File: src/rtl/fifo_rd_ctrl.sv
// Read-side controller of an asynchronous FIFO: empty/occupancy tracking, memory read
// addressing, Gray read pointer export, and a first-word-fall-through output register.
module fifo_rd_ctrl #(
  parameter int ADDR_WD = 3,
  parameter int DATA_WD = 8
) (
  input  logic               CLK,
  input  logic               RST,
  input  logic [ADDR_WD:0]   RD_SYNC_WPTR,
  input  logic [DATA_WD-1:0] RD_DATA_MEM,
  input  logic               DOUT_READY,
  output logic [ADDR_WD-1:0] RD_ADDR,
  output logic [ADDR_WD:0]   RD_GRAY_PTR,
  output logic               RD_EMPTY,
  output logic [ADDR_WD:0]   RD_LEVEL,
  output logic [DATA_WD-1:0] DOUT,
  output logic               DOUT_VALID
);

  function automatic logic [ADDR_WD:0] bin2gray(input logic [ADDR_WD:0] b);
    return b ^ (b >> 1);
  endfunction

  function automatic logic [ADDR_WD:0] gray2bin(input logic [ADDR_WD:0] g);
    logic [ADDR_WD:0] b;
    b[ADDR_WD] = g[ADDR_WD];
    for (int i = ADDR_WD - 1; i >= 0; i--) begin
      b[i] = b[i+1] ^ g[i];
    end
    return b;
  endfunction

  logic [ADDR_WD:0] rbin;
  logic [ADDR_WD:0] rnext;
  logic [ADDR_WD:0] wbin;
  logic             pop;

  // Never pop while empty; refill DOUT when it is free or being consumed this cycle.
  assign pop   = !RD_EMPTY && (!DOUT_VALID || DOUT_READY);
  assign rnext = rbin + {{ADDR_WD{1'b0}}, pop};
  assign wbin  = gray2bin(RD_SYNC_WPTR);

  assign RD_ADDR = rbin[ADDR_WD-1:0];

  always_ff @(posedge CLK or negedge RST) begin
    if (!RST) begin
      rbin        <= '0;
      RD_GRAY_PTR <= '0;
      RD_EMPTY    <= 1'b1;
      RD_LEVEL    <= '0;
      DOUT        <= '0;
      DOUT_VALID  <= 1'b0;
    end else begin
      rbin        <= rnext;
      RD_GRAY_PTR <= bin2gray(rnext);
      RD_EMPTY    <= (bin2gray(rnext) == RD_SYNC_WPTR);
      RD_LEVEL    <= wbin - rnext;
      if (pop) begin
        DOUT       <= RD_DATA_MEM;
        DOUT_VALID <= 1'b1;
      end else if (DOUT_READY) begin
        DOUT_VALID <= 1'b0;
      end
    end
  end

endmodule

File: config.mk
export PLATFORM = asap7
export DESIGN_NAME = fifo_rd_ctrl
export DESIGN_NICKNAME = d
export VERILOG_FILES = /design/src/rtl/fifo_rd_ctrl.sv
export SDC_FILE = /design/constraint.sdc
export NUM_CORES = 1
export LEC_CHECK = 0
export ABC_CLOCK_PERIOD_IN_PS = 470
export BUFFER_PORTS_ARGS = -buffer_cell BUFx2_ASAP7_75t_R
export CAP_MARGIN = 20
export CORE_UTILIZATION = 40
export CORNER = TC
export DETAILED_ROUTE_END_ITERATION = 10
export PLACE_DENSITY = 0.65
export SLEW_MARGIN = 20
export SYNTH_ARGS = -nofsm -noshare
export SYNTH_HDL_FRONTEND = slang
export SYNTH_SLANG_ARGS = --single-unit
File: constraint.sdc
# times in ps, capacitances in fF
create_clock -name CLK -period 470 [get_ports CLK]
set_input_delay 0 -clock CLK [delete_from_list [all_inputs] [get_ports CLK]]
set_output_delay 0 -clock CLK [all_outputs]
set_load 1 [all_outputs]
==> results.txt, run 1 <==
Setup WS pre-CTS: 128 ps
share of cells above drive strength 1: 0.466
Period Utilization, post-route: 0.723
slowest CP cell: DFFASRHQNx1
crit-path cells: OA21x2 -> AND3x4 -> NOR2x1 -> INVx1 -> FAx1 -> FAx1 -> XOR2x2 -> XNOR2x1
Inserted Clock Buffers: 3
WP data arrival: 372 ps
Layout Nets: 211
Avg Cell Area, Syn: 0.149 um^2
input/output buffers: 35
# hold bufs at CTS: 24
n_diodes: 0
drc violations: 0
I/O pins: 36
Max Buffers Root-to-Sink: 2
first drt pass iteration count: 3
cell mode on critical path: FAx1
setup repair bufs after CTS: 0
Remaining Overflow, GRT: 0
commonest non-fill, non-tap cells in the layout: BUFx2 (62), INVx1 (23), DFFASRHQNx1 (21), TIEHIx1 (21)
gr usage total: 0.0591
RSZ-0062 raised after global routing: false
H-tree depth: 1
Pint: 181 uW
CP Launch Type: register
die span in y: 8.49 um
Final setup viols: 0
max incr delay on CP: 79 ps
fin crit period: 340 ps
Final WS setup: 130 ps
Netlist cell types: 25
Setup Total Neg Slack: 0 ps
Max Slew Vio Count: 0
Worst Setup Path Type: reg2reg
Comb power frac: 0.534
WL per Instance: 1.31 um
CTS Sinks: 21
CTS root buf: BUFx2
DR WL M4: 26 um
CP Max Fanout: 14
Die Area: 72.0 um^2
Psw: 105 uW
Total Wirelength: 314 um
Starting DRT DRC Count: 6
Mapped Cells: 113
final hold viol count: 0
Req. time, crit path: 503 ps
Row Count: 23
sw frac: 0.368
top cells by area, synth: DFFASRHQNx1 (47%), XNOR2x2 (7.6%), INVx1 (6.0%), AND2x2 (4.2%), OR5x1 (4.2%)
most common cell after layout, fill and taps aside: BUFx2
cts repair resizes: 0
slew margin rel.: 0.701
M3 WL post-DR: 166 um
DIE WIDTH: 8.49 um
Vias/cell: 5.18
core area: 39.9 um^2
clock latency on the worst-skew pair: 47 ps
top cell type's share of synthesized area: 0.473
Worst-path clk slew: 37 ps
DR vias: 1239
TritonCTS clock tree: done
Max IR drop VDD: 2.90 mV
Worst-Margin Slew: 95.5 ps
Seq cells post-synth: 21
post-synthesis instance area: 16.8 um^2
Pwr per Cell Area: 12100 mW/mm^2
HPWL after DPL: 236 um
Routability Congestion: 0.475
register area: 7.96 um^2
fmax: 2940 MHz
vias in the first global route: 1275
worst hold path class: in2reg
Starting Density: 0.422
largest net degree at the start of global routing: 22
Post-Place Cells: 211
final non-filler cell total: 239
Pleak: 15.1 nW
Clock power frac: 0.111
Worst Skew: 3.64 ps
Worst Setup End Kind: register
synth warn: 1
filler cell count: 234
Synth-to-Final Area Change: 40.0%
cell taking the most area after synthesis: DFFASRHQNx1
first-pass GRT wire length: 535 um
Seq pwr share: 0.355
max_cap viols: 0
DRT M2 WL: 100 um
sequential share of the synthesized area: 0.473
Detail Route Antenna Nets: 0
multi-input logic area: 7.48 um^2
status: finished, final reports clean
[final cells by class]
type | count | share of cell area
flip-flops and latches | 21 | 0.338
tie cells | 21 | 0.0390
well taps | 46 | 0.0570
multi-input cells | 63 | 0.318
clock buffers | 4 | 0.0180
inverters | 25 | 0.0477
repair buffers | 59 | 0.183
[metal layers]
| metal | share of wire | vias to the layer above | global-route usage |
|---|---|---|---|
| M4 | 0.083 | 26 | 0.0203 |
| M2 | 0.32 | 656 | 0.113 |
| M7 | 0 | - | 0 |
| M6 | 0 | 0 | 0 |
| M5 | 0.067 | 0 | 0.0244 |
| M1 | - | 491 | - |
| M3 | 0.53 | 66 | 0.130 |
[power by group through the flow]
stage | combinational, mW | clock, mW | sequential [mW]
3_5_place_dp | 0.151 | 0 | 0.104
5_1_grt | 0.162 | 0.0337 | 0.103
6_report | 0.153 | 0.0318 | 0.102
2_1_floorplan | 0.118 | 0 | 0.0995
4_1_cts | 0.155 | 0.0328 | 0.102
3_3_place_gp | 0.150 | 0 | 0.103
[synthesized netlist by cell type]
cell type and count:
XNOR2x1 4, INVx2 2, OR3x1 2, INVx1 23, AND5x1 1, FAx1 2, AND3x1 2, AND2x2 8
AOI21x1 1, AO21x1 7, AND4x1 4, OAI21x1 4, OA21x2 4, TIEHIx1 1, OR5x1 6, NAND2x1 1
AOI211x1 1, NOR2x1 3, XNOR2x2 8, OR2x2 2, BUFx2 3, AND3x4 1, AND2x4 1, DFFASRHQNx1 21
XOR2x2 1
[final timing paths]
path,startpoint,end,slack [ps],cells after the start
worst max-delay path,DOUT_VALID,RD_LEVEL[3],130,8
worst min-delay path,RD_SYNC_WPTR[2],RD_LEVEL[2],1,3
worst max register to register,DOUT_VALID,RD_LEVEL[3],130,8
worst min register to register,DOUT[1],DOUT[1],67,2
max in group asynchronous,RST,RD_EMPTY,411,4
min in group asynchronous,RST,RD_GRAY_PTR[1],7,4
[worst max-delay path, delay by kind of cell, from the launching register on]
| kind | cells | cell delay [ps] |
|---|---|---|
| buf+inv | 1 | 13 |
| compound gates | 1 | 52 |
| simple gates | 2 | 61 |
| fa+ha+maj | 2 | 56 |
| flops | 1 | 79 |
| xor+xnor | 2 | 63 |
[kinds of logic after synthesis]
| kind of cell | Yosys count | synth area share |
|---|---|---|
| fa+ha+maj | 2 | 0.0243 |
| compound gates | 17 | 0.106 |
| xor+xnor | 13 | 0.127 |
| simple gates | 31 | 0.187 |
| buf+inv | 28 | 0.0797 |
| other cells | 1 | 0.00260 |
| flops | 21 | 0.473 |
[through the flow]
stage / total power, mW / hold slack, ps / instance area [um^2] / util
floorplan: 0.217 / -26.7 / 17.7 / -
global route: 0.299 / 1.83 / 23.5 / 0.590
global placement: 0.253 / 17.6 / 21.4 / 0.536
finish: 0.286 / 1.41 / 23.5 / 0.590
CTS: 0.289 / 0.735 / 23.5 / 0.590
detailed placement: 0.254 / 17.4 / 21.4 / 0.536
[registers in the layout (all words and copies together) (netlist names)]
signal       count
RD_EMPTY         1
DOUT             8
DOUT_VALID       1
rbin             3
RD_GRAY_PTR      4
RD_LEVEL         4
Power figures use the tool's default switching activity.
==> run 2: changes to the inputs <==
Settings changed: ABC_AREA from default to 1, ABC_CLOCK_PERIOD_IN_PS 470 to 330, PLACE_DENSITY 0.65 to 0.64.
Clock period 470 ps to 330 ps, I/O delays scaled along.
==> results.txt, run 2 <==
status: finished, final reports clean
Psw: 200 uW
Worst Setup Path Type: reg2reg
commonest non-fill, non-tap cells in the layout: BUFx2 (72), INVx1 (28), DFFASRHQNx1 (21), TIEHIx1 (21)
Comb power frac: 0.591
Routability Congestion: 0.521
input/output buffers: 35
R2R Setup Slk: 28 ps
Hold Crit Endpoint: RD_LEVEL[0]
max_cap viols: 0
Layout Nets: 240
Pint: 277 uW
Netlist cell types: 20
Inserted Clock Buffers: 3
TritonCTS clock tree: done
Worst-path clk slew: 38 ps
cell taking the most area after synthesis: DFFASRHQNx1
slowest CP cell: DFFASRHQNx1
Vias/cell: 5.04
Row Count: 24
critical path's top delay family: simple AND/OR/NAND/NOR gates
WP data arrival: 334 ps
Setup Total Neg Slack: 0 ps
slew margin rel.: 0.694
largest net degree at the start of global routing: 22
top cells by area, synth: DFFASRHQNx1 (44%), INVx1 (7.0%), AOI21x1 (6.5%), OAI21x1 (5.8%), XOR2x2 (5.3%)
n_diodes: 0
Pleak: 16.4 nW
Hold Startpoint: RD_SYNC_WPTR[0]
Worst Skew: 4.83 ps
HPWL after DPL: 267 um
CP Launch Type: register
Die Area: 76.0 um^2
CTS root buf: BUFx2
Starting Density: 0.419
first drt pass iteration count: 2
vias in the first global route: 1390
Max Buffers Root-to-Sink: 2
Mapped Cells: 129
Seq cells post-synth: 21
Hold Path Depth: 3
Period Utilization, post-route: 0.914
core area: 43.0 um^2
Clock power frac: 0.096
final non-filler cell total: 270
Avg Cell Area, Syn: 0.140 um^2
H-tree depth: 1
DR vias: 1361
fmax: 3320 MHz
final hold viol count: 0
Starting DRT DRC Count: 8
Req. time, crit path: 362 ps
max reg flops: 8
RSZ-0062 raised after global routing: false
fin crit period: 302 ps
crit-path cells: OAI21x1 -> BUFx4f -> NOR3x2 -> NAND2x2 -> AND2x2 -> FAx1 -> BUFx3 -> AOI21x1 -> NOR2x1
Max Slew Vio Count: 0
WL per Instance: 1.30 um
worst hold path class: in2reg
Worst-Margin Slew: 98.1 ps
Final setup viols: 0
Main synth FF type: DFFASRHQNx1
drc violations: 0
share of cells above drive strength 1: 0.459
I/O pins: 36
most frequent cell after synthesis: INVx1
die span in y: 8.72 um
async set-or-reset flop fraction in the synthesized netlist: 1.00
Total Wirelength: 351 um
Pwr per Cell Area: 18500 mW/mm^2
Worst Setup End Kind: register
most common cell after layout, fill and taps aside: BUFx2
sw frac: 0.420
gr usage total: 0.0598
Synth-to-Final Area Change: 43.1%
Max IR drop VDD: 3.48 mV
Critical R2R Capture: RD_LEVEL[3]
Seq pwr share: 0.314
Post-Place Cells: 231
worst r2r path cells: 9
Buf/Inv on CP: 2
synth cell count leaders: INVx1 (29), DFFASRHQNx1 (21), AND2x2 (10), AOI21x1 (10), NAND2x1 (10)
synth warn: 1
clock latency on the worst-skew pair: 48 ps
top cell type's share of synthesized area: 0.441
Reg with most FFs: DOUT
post-synthesis instance area: 18.1 um^2
Largest regs: DOUT: 8 flops, RD_GRAY_PTR: 4 flops, RD_LEVEL: 4 flops
CTS Sinks: 21
first-pass GRT wire length: 587 um
Remaining Overflow, GRT: 0
CP Max Fanout: 11
DIE WIDTH: 8.72 um
worst r2r src: RD_EMPTY
sequential share of the synthesized area: 0.441
max incr delay on CP: 73 ps
Detail Route Antenna Nets: 0
run 2: cell types whose count changed in the layout (fill, tap and decap cells not counted), moves of 3 or more:
| cell | before | now |
|---|---|---|
| BUFx2 | 62 | 72 |
| AND4x1 | 4 | 0 |
| OR5x1 | 6 | 0 |
| NAND3x1 | 0 | 5 |
| XNOR2x1 | 4 | 0 |
| AOI21x1 | 1 | 10 |
| INVx1 | 23 | 28 |
| BUFx3 | 0 | 3 |
| NAND2x1 | 1 | 10 |
| XOR2x2 | 1 | 6 |
| XNOR2x2 | 8 | 1 |
| OA21x2 | 4 | 0 |
| OAI21x1 | 4 | 9 |
run 2: how the worst max path moves through the flow:
stage | startpoint | to | slack, ps | cells past startpoint
3_3_place_gp | DOUT_VALID | RD_LEVEL[3] | 32 | 9
3_5_place_dp | RD_EMPTY | RD_LEVEL[3] | 27 | 9
5_1_grt | DOUT_VALID | RD_LEVEL[3] | 13 | 10
4_1_cts | RD_EMPTY | RD_LEVEL[3] | 8 | 10
6_report | RD_EMPTY | RD_LEVEL[3] | 28 | 9
2_1_floorplan | RD_EMPTY | RD_LEVEL[3] | 15 | 9
run 2: cells by family (layout without fill, tap and decap cells):
group                      after synthesis  in the layout  share of synthesized area
other                                    1             21                    0.00242
and+or+nand+nor                         34             34                      0.206
adders and majority gates                2              2                     0.0226
AOI/OAI and AO/OA                       28             28                      0.166
buffers and inverters                   36            109                     0.0994
xor gates and xnor gates                 7              7                     0.0622
DFF                                     21             21                      0.441
run 2: metrics by stage:
stage	instance area [um^2]	utilization	hold slack (ps)	total power [mW]	worst slack, ps
after floorplan	18.9	-	-26.7	0.354	15.1
after global placement	22.8	0.530	17.6	0.411	32.0
after detailed placement	22.8	0.530	18.0	0.414	27.0
after CTS	25.6	0.596	0.274	0.478	8.06
after global routing	25.8	0.600	1.72	0.499	13.0
final	25.8	0.600	2.65	0.477	28.4
run 2: power by group through the flow:
stage | clock [mW] | combinational (mW) | sequential [mW]
floorplan | 0 | 0.218 | 0.137
global placement | 0 | 0.258 | 0.152
detailed placement | 0 | 0.261 | 0.153
CTS | 0.0468 | 0.282 | 0.150
global route | 0.0483 | 0.299 | 0.152
finish | 0.0456 | 0.282 | 0.150
run 2: area by class of cell:
class                   count  area, um^2
fillers                   245        17.2
multi-input cells          71        8.25
flip-flops and latches     21        7.96
repair buffers             73        5.41
inverters                  32        1.47
well taps                  48        1.40
tie cells                  21       0.919
clock buffers               4       0.423
run 2: per-layer routing:
metal	wire (um)	GRT usage
M2	126	0.117
M3	179	0.129
M4	33	0.0231
M5	12	0.0208
M6	0	0
M7	0	0
run 2: worst min-delay path, cell delays in order:
cell and delay [ps]:
BUFx2 17, XOR2x2 29, XNOR2x2 25
run 2: repair_timing:
action,4_1_cts,5_1_grt
endpoints found under the setup margin,0,1
resized for setup,0,2
setup buffers,0,1
hold endpoints to repair,33,2
hold buffers,33,2
==> run 3: changes to the inputs <==
Settings changed: GPL_TIMING_DRIVEN from default to 0.
==> results.txt, run 3 (synthesis results as in run 2) <==
status: finished, final reports clean
vias in the first global route: 1365
first drt pass iteration count: 3
CP Launch Type: register
Req. time, crit path: 364 ps
first-pass GRT wire length: 589 um
max incr delay on CP: 73 ps
die span in y: 8.72 um
commonest non-fill, non-tap cells in the layout: BUFx2 (66), INVx1 (29), DFFASRHQNx1 (21), TIEHIx1 (21)
Total Wirelength: 341 um
Detail Route Antenna Nets: 0
Row Count: 24
slowest CP cell: DFFASRHQNx1
slew margin rel.: 0.707
Max IR drop VDD: 3.44 mV
I/O pins: 36
fin crit period: 315 ps
Die Area: 76.0 um^2
final hold viol count: 0
worst r2r path cells: 9
Layout Utilization: 0.593
Finished Cell Area: 25.5 um^2
most common cell after layout, fill and taps aside: BUFx2
HPWL after DPL: 258 um
gr usage total: 0.0600
Pleak: 16.1 nW
Levels on crit path: 9
Worst Setup End Kind: register
Worst-Margin Slew: 93.9 ps
Post-Place Cells: 232
Pwr per Cell Area: 18000 mW/mm^2
CP startpoint: RD_EMPTY
CP Max Fanout: 10
Worst Skew: 3.68 ps
placed instance area: 22.9 um^2
core area: 43.0 um^2
Synth-to-Final Area Change: 41.4%
Critical R2R Capture: RD_LEVEL[3]
critical path's top delay family: flip-flops
Reg with most FFs: DOUT
RSZ-0062 raised after global routing: false
Starting Density: 0.419
worst hold path class: in2reg
Vias/cell: 4.99
Layout Nets: 237
Setup Total Neg Slack: 0 ps
Largest regs: DOUT: 8 flops, RD_GRAY_PTR: 4 flops, RD_LEVEL: 4 flops
DIE WIDTH: 8.72 um
H-tree depth: 1
drc violations: 0
fmax: 3170 MHz
Max Buffers Root-to-Sink: 2
DR vias: 1332
Max Slew Vio Count: 0
CTS Sinks: 21
Routability Congestion: 0.521
Buf/Inv on CP: 2
Period Utilization, post-route: 0.955
input/output buffers: 35
Worst Setup Path Type: reg2reg
Worst-path clk slew: 35 ps
worst setup path end: RD_LEVEL[3]
Inserted Clock Buffers: 3
max_cap viols: 0
Final setup viols: 0
final non-filler cell total: 267
Starting DRT DRC Count: 8
R2R Setup Slk: 15 ps
TritonCTS clock tree: done
cell mode on critical path: FAx1
crit-path cells: OAI21x1 -> BUFx4f -> XOR2x2 -> NAND2x1 -> FAx1 -> FAx1 -> INVx1 -> AOI21x1 -> NOR2x1
CTS root buf: BUFx2
max reg flops: 8
WP data arrival: 349 ps
worst r2r src: RD_EMPTY
share of cells above drive strength 1: 0.447
Remaining Overflow, GRT: 0
n_diodes: 0
largest net degree at the start of global routing: 22
WL per Instance: 1.28 um
clock latency on the worst-skew pair: 46 ps
==> run 3: changes by cell type in the layout (fill, tap and decap cells not counted) <==
cell / delta
INVx1: +1
BUFx3: +4
BUFx2: -6
INVx2: -1
BUFx10: -1
==> run 3: how the worst min path moves through the flow <==
stage	start	cells past startpoint	slack, ps	endpoint
after floorplan	RST	0	-27	RD_EMPTY
after global placement	RST	1	17	DOUT[7]
after detailed placement	RST	1	17	DOUT[2]
after CTS	RD_DATA_MEM[2]	4	0.06	DOUT[2]
after global routing	RD_DATA_MEM[3]	4	0.02	DOUT[3]
final	RD_DATA_MEM[3]	4	2	DOUT[3]
==> run 3: routing by layer <==
metal  share of wire  track usage  routed length [um]
M2              0.36        0.115                 124
M3              0.52        0.131                 176
M4             0.088       0.0247                  30
M5             0.029       0.0196                  10
M6                 0            0                   0
M7                 0            0                   0
==> run 3: cell type report <==
cell class,instances,area (um^2)
buffer,4,0.365
clock buffer,4,0.292
fill,247,17.5
inverter,32,1.46
multi-input combinational,71,8.25
sequential,21,7.96
tap,48,1.40
tie,21,0.919
timing repair buffer,66,4.88
==> run 3: power by group <==
part,leakage (nW),internal (mW),switching (mW)
clock network,0.273,0.0124,0.0225
logic,12.1,0.129,0.161
registers,3.73,0.122,0.0124
==> run 3: stage by stage <==
stage / power [mW] / setup slack [ps] / hold WS [ps]
6_report: 0.460 / 14.7 / 1.79
4_1_cts: 0.458 / 6.49 / 0.0588
3_3_place_gp: 0.410 / -3.77 / 17.2
3_5_place_dp: 0.415 / -11.1 / 17.3
2_1_floorplan: 0.354 / 15.1 / -26.7
5_1_grt: 0.481 / 0.660 / 0.0159
==> run 3: repair_timing <==
action | 4_1_cts | 5_1_grt
hold buffers | 24 | 2
endpoints found under the hold margin | 32 | 2
setup buffers | 2 | 3
pin swaps | 0 | 2
setup endpoints to repair | 1 | 1
cloned | 0 | 0
gates resized for setup | 0 | 1
==> run 3: worst min-delay path, delay by kind of cell <==
family | cells | cell delay [ps]
buffers and inverters | 3 | 49
AOI/OAI and AO/OA | 1 | 20
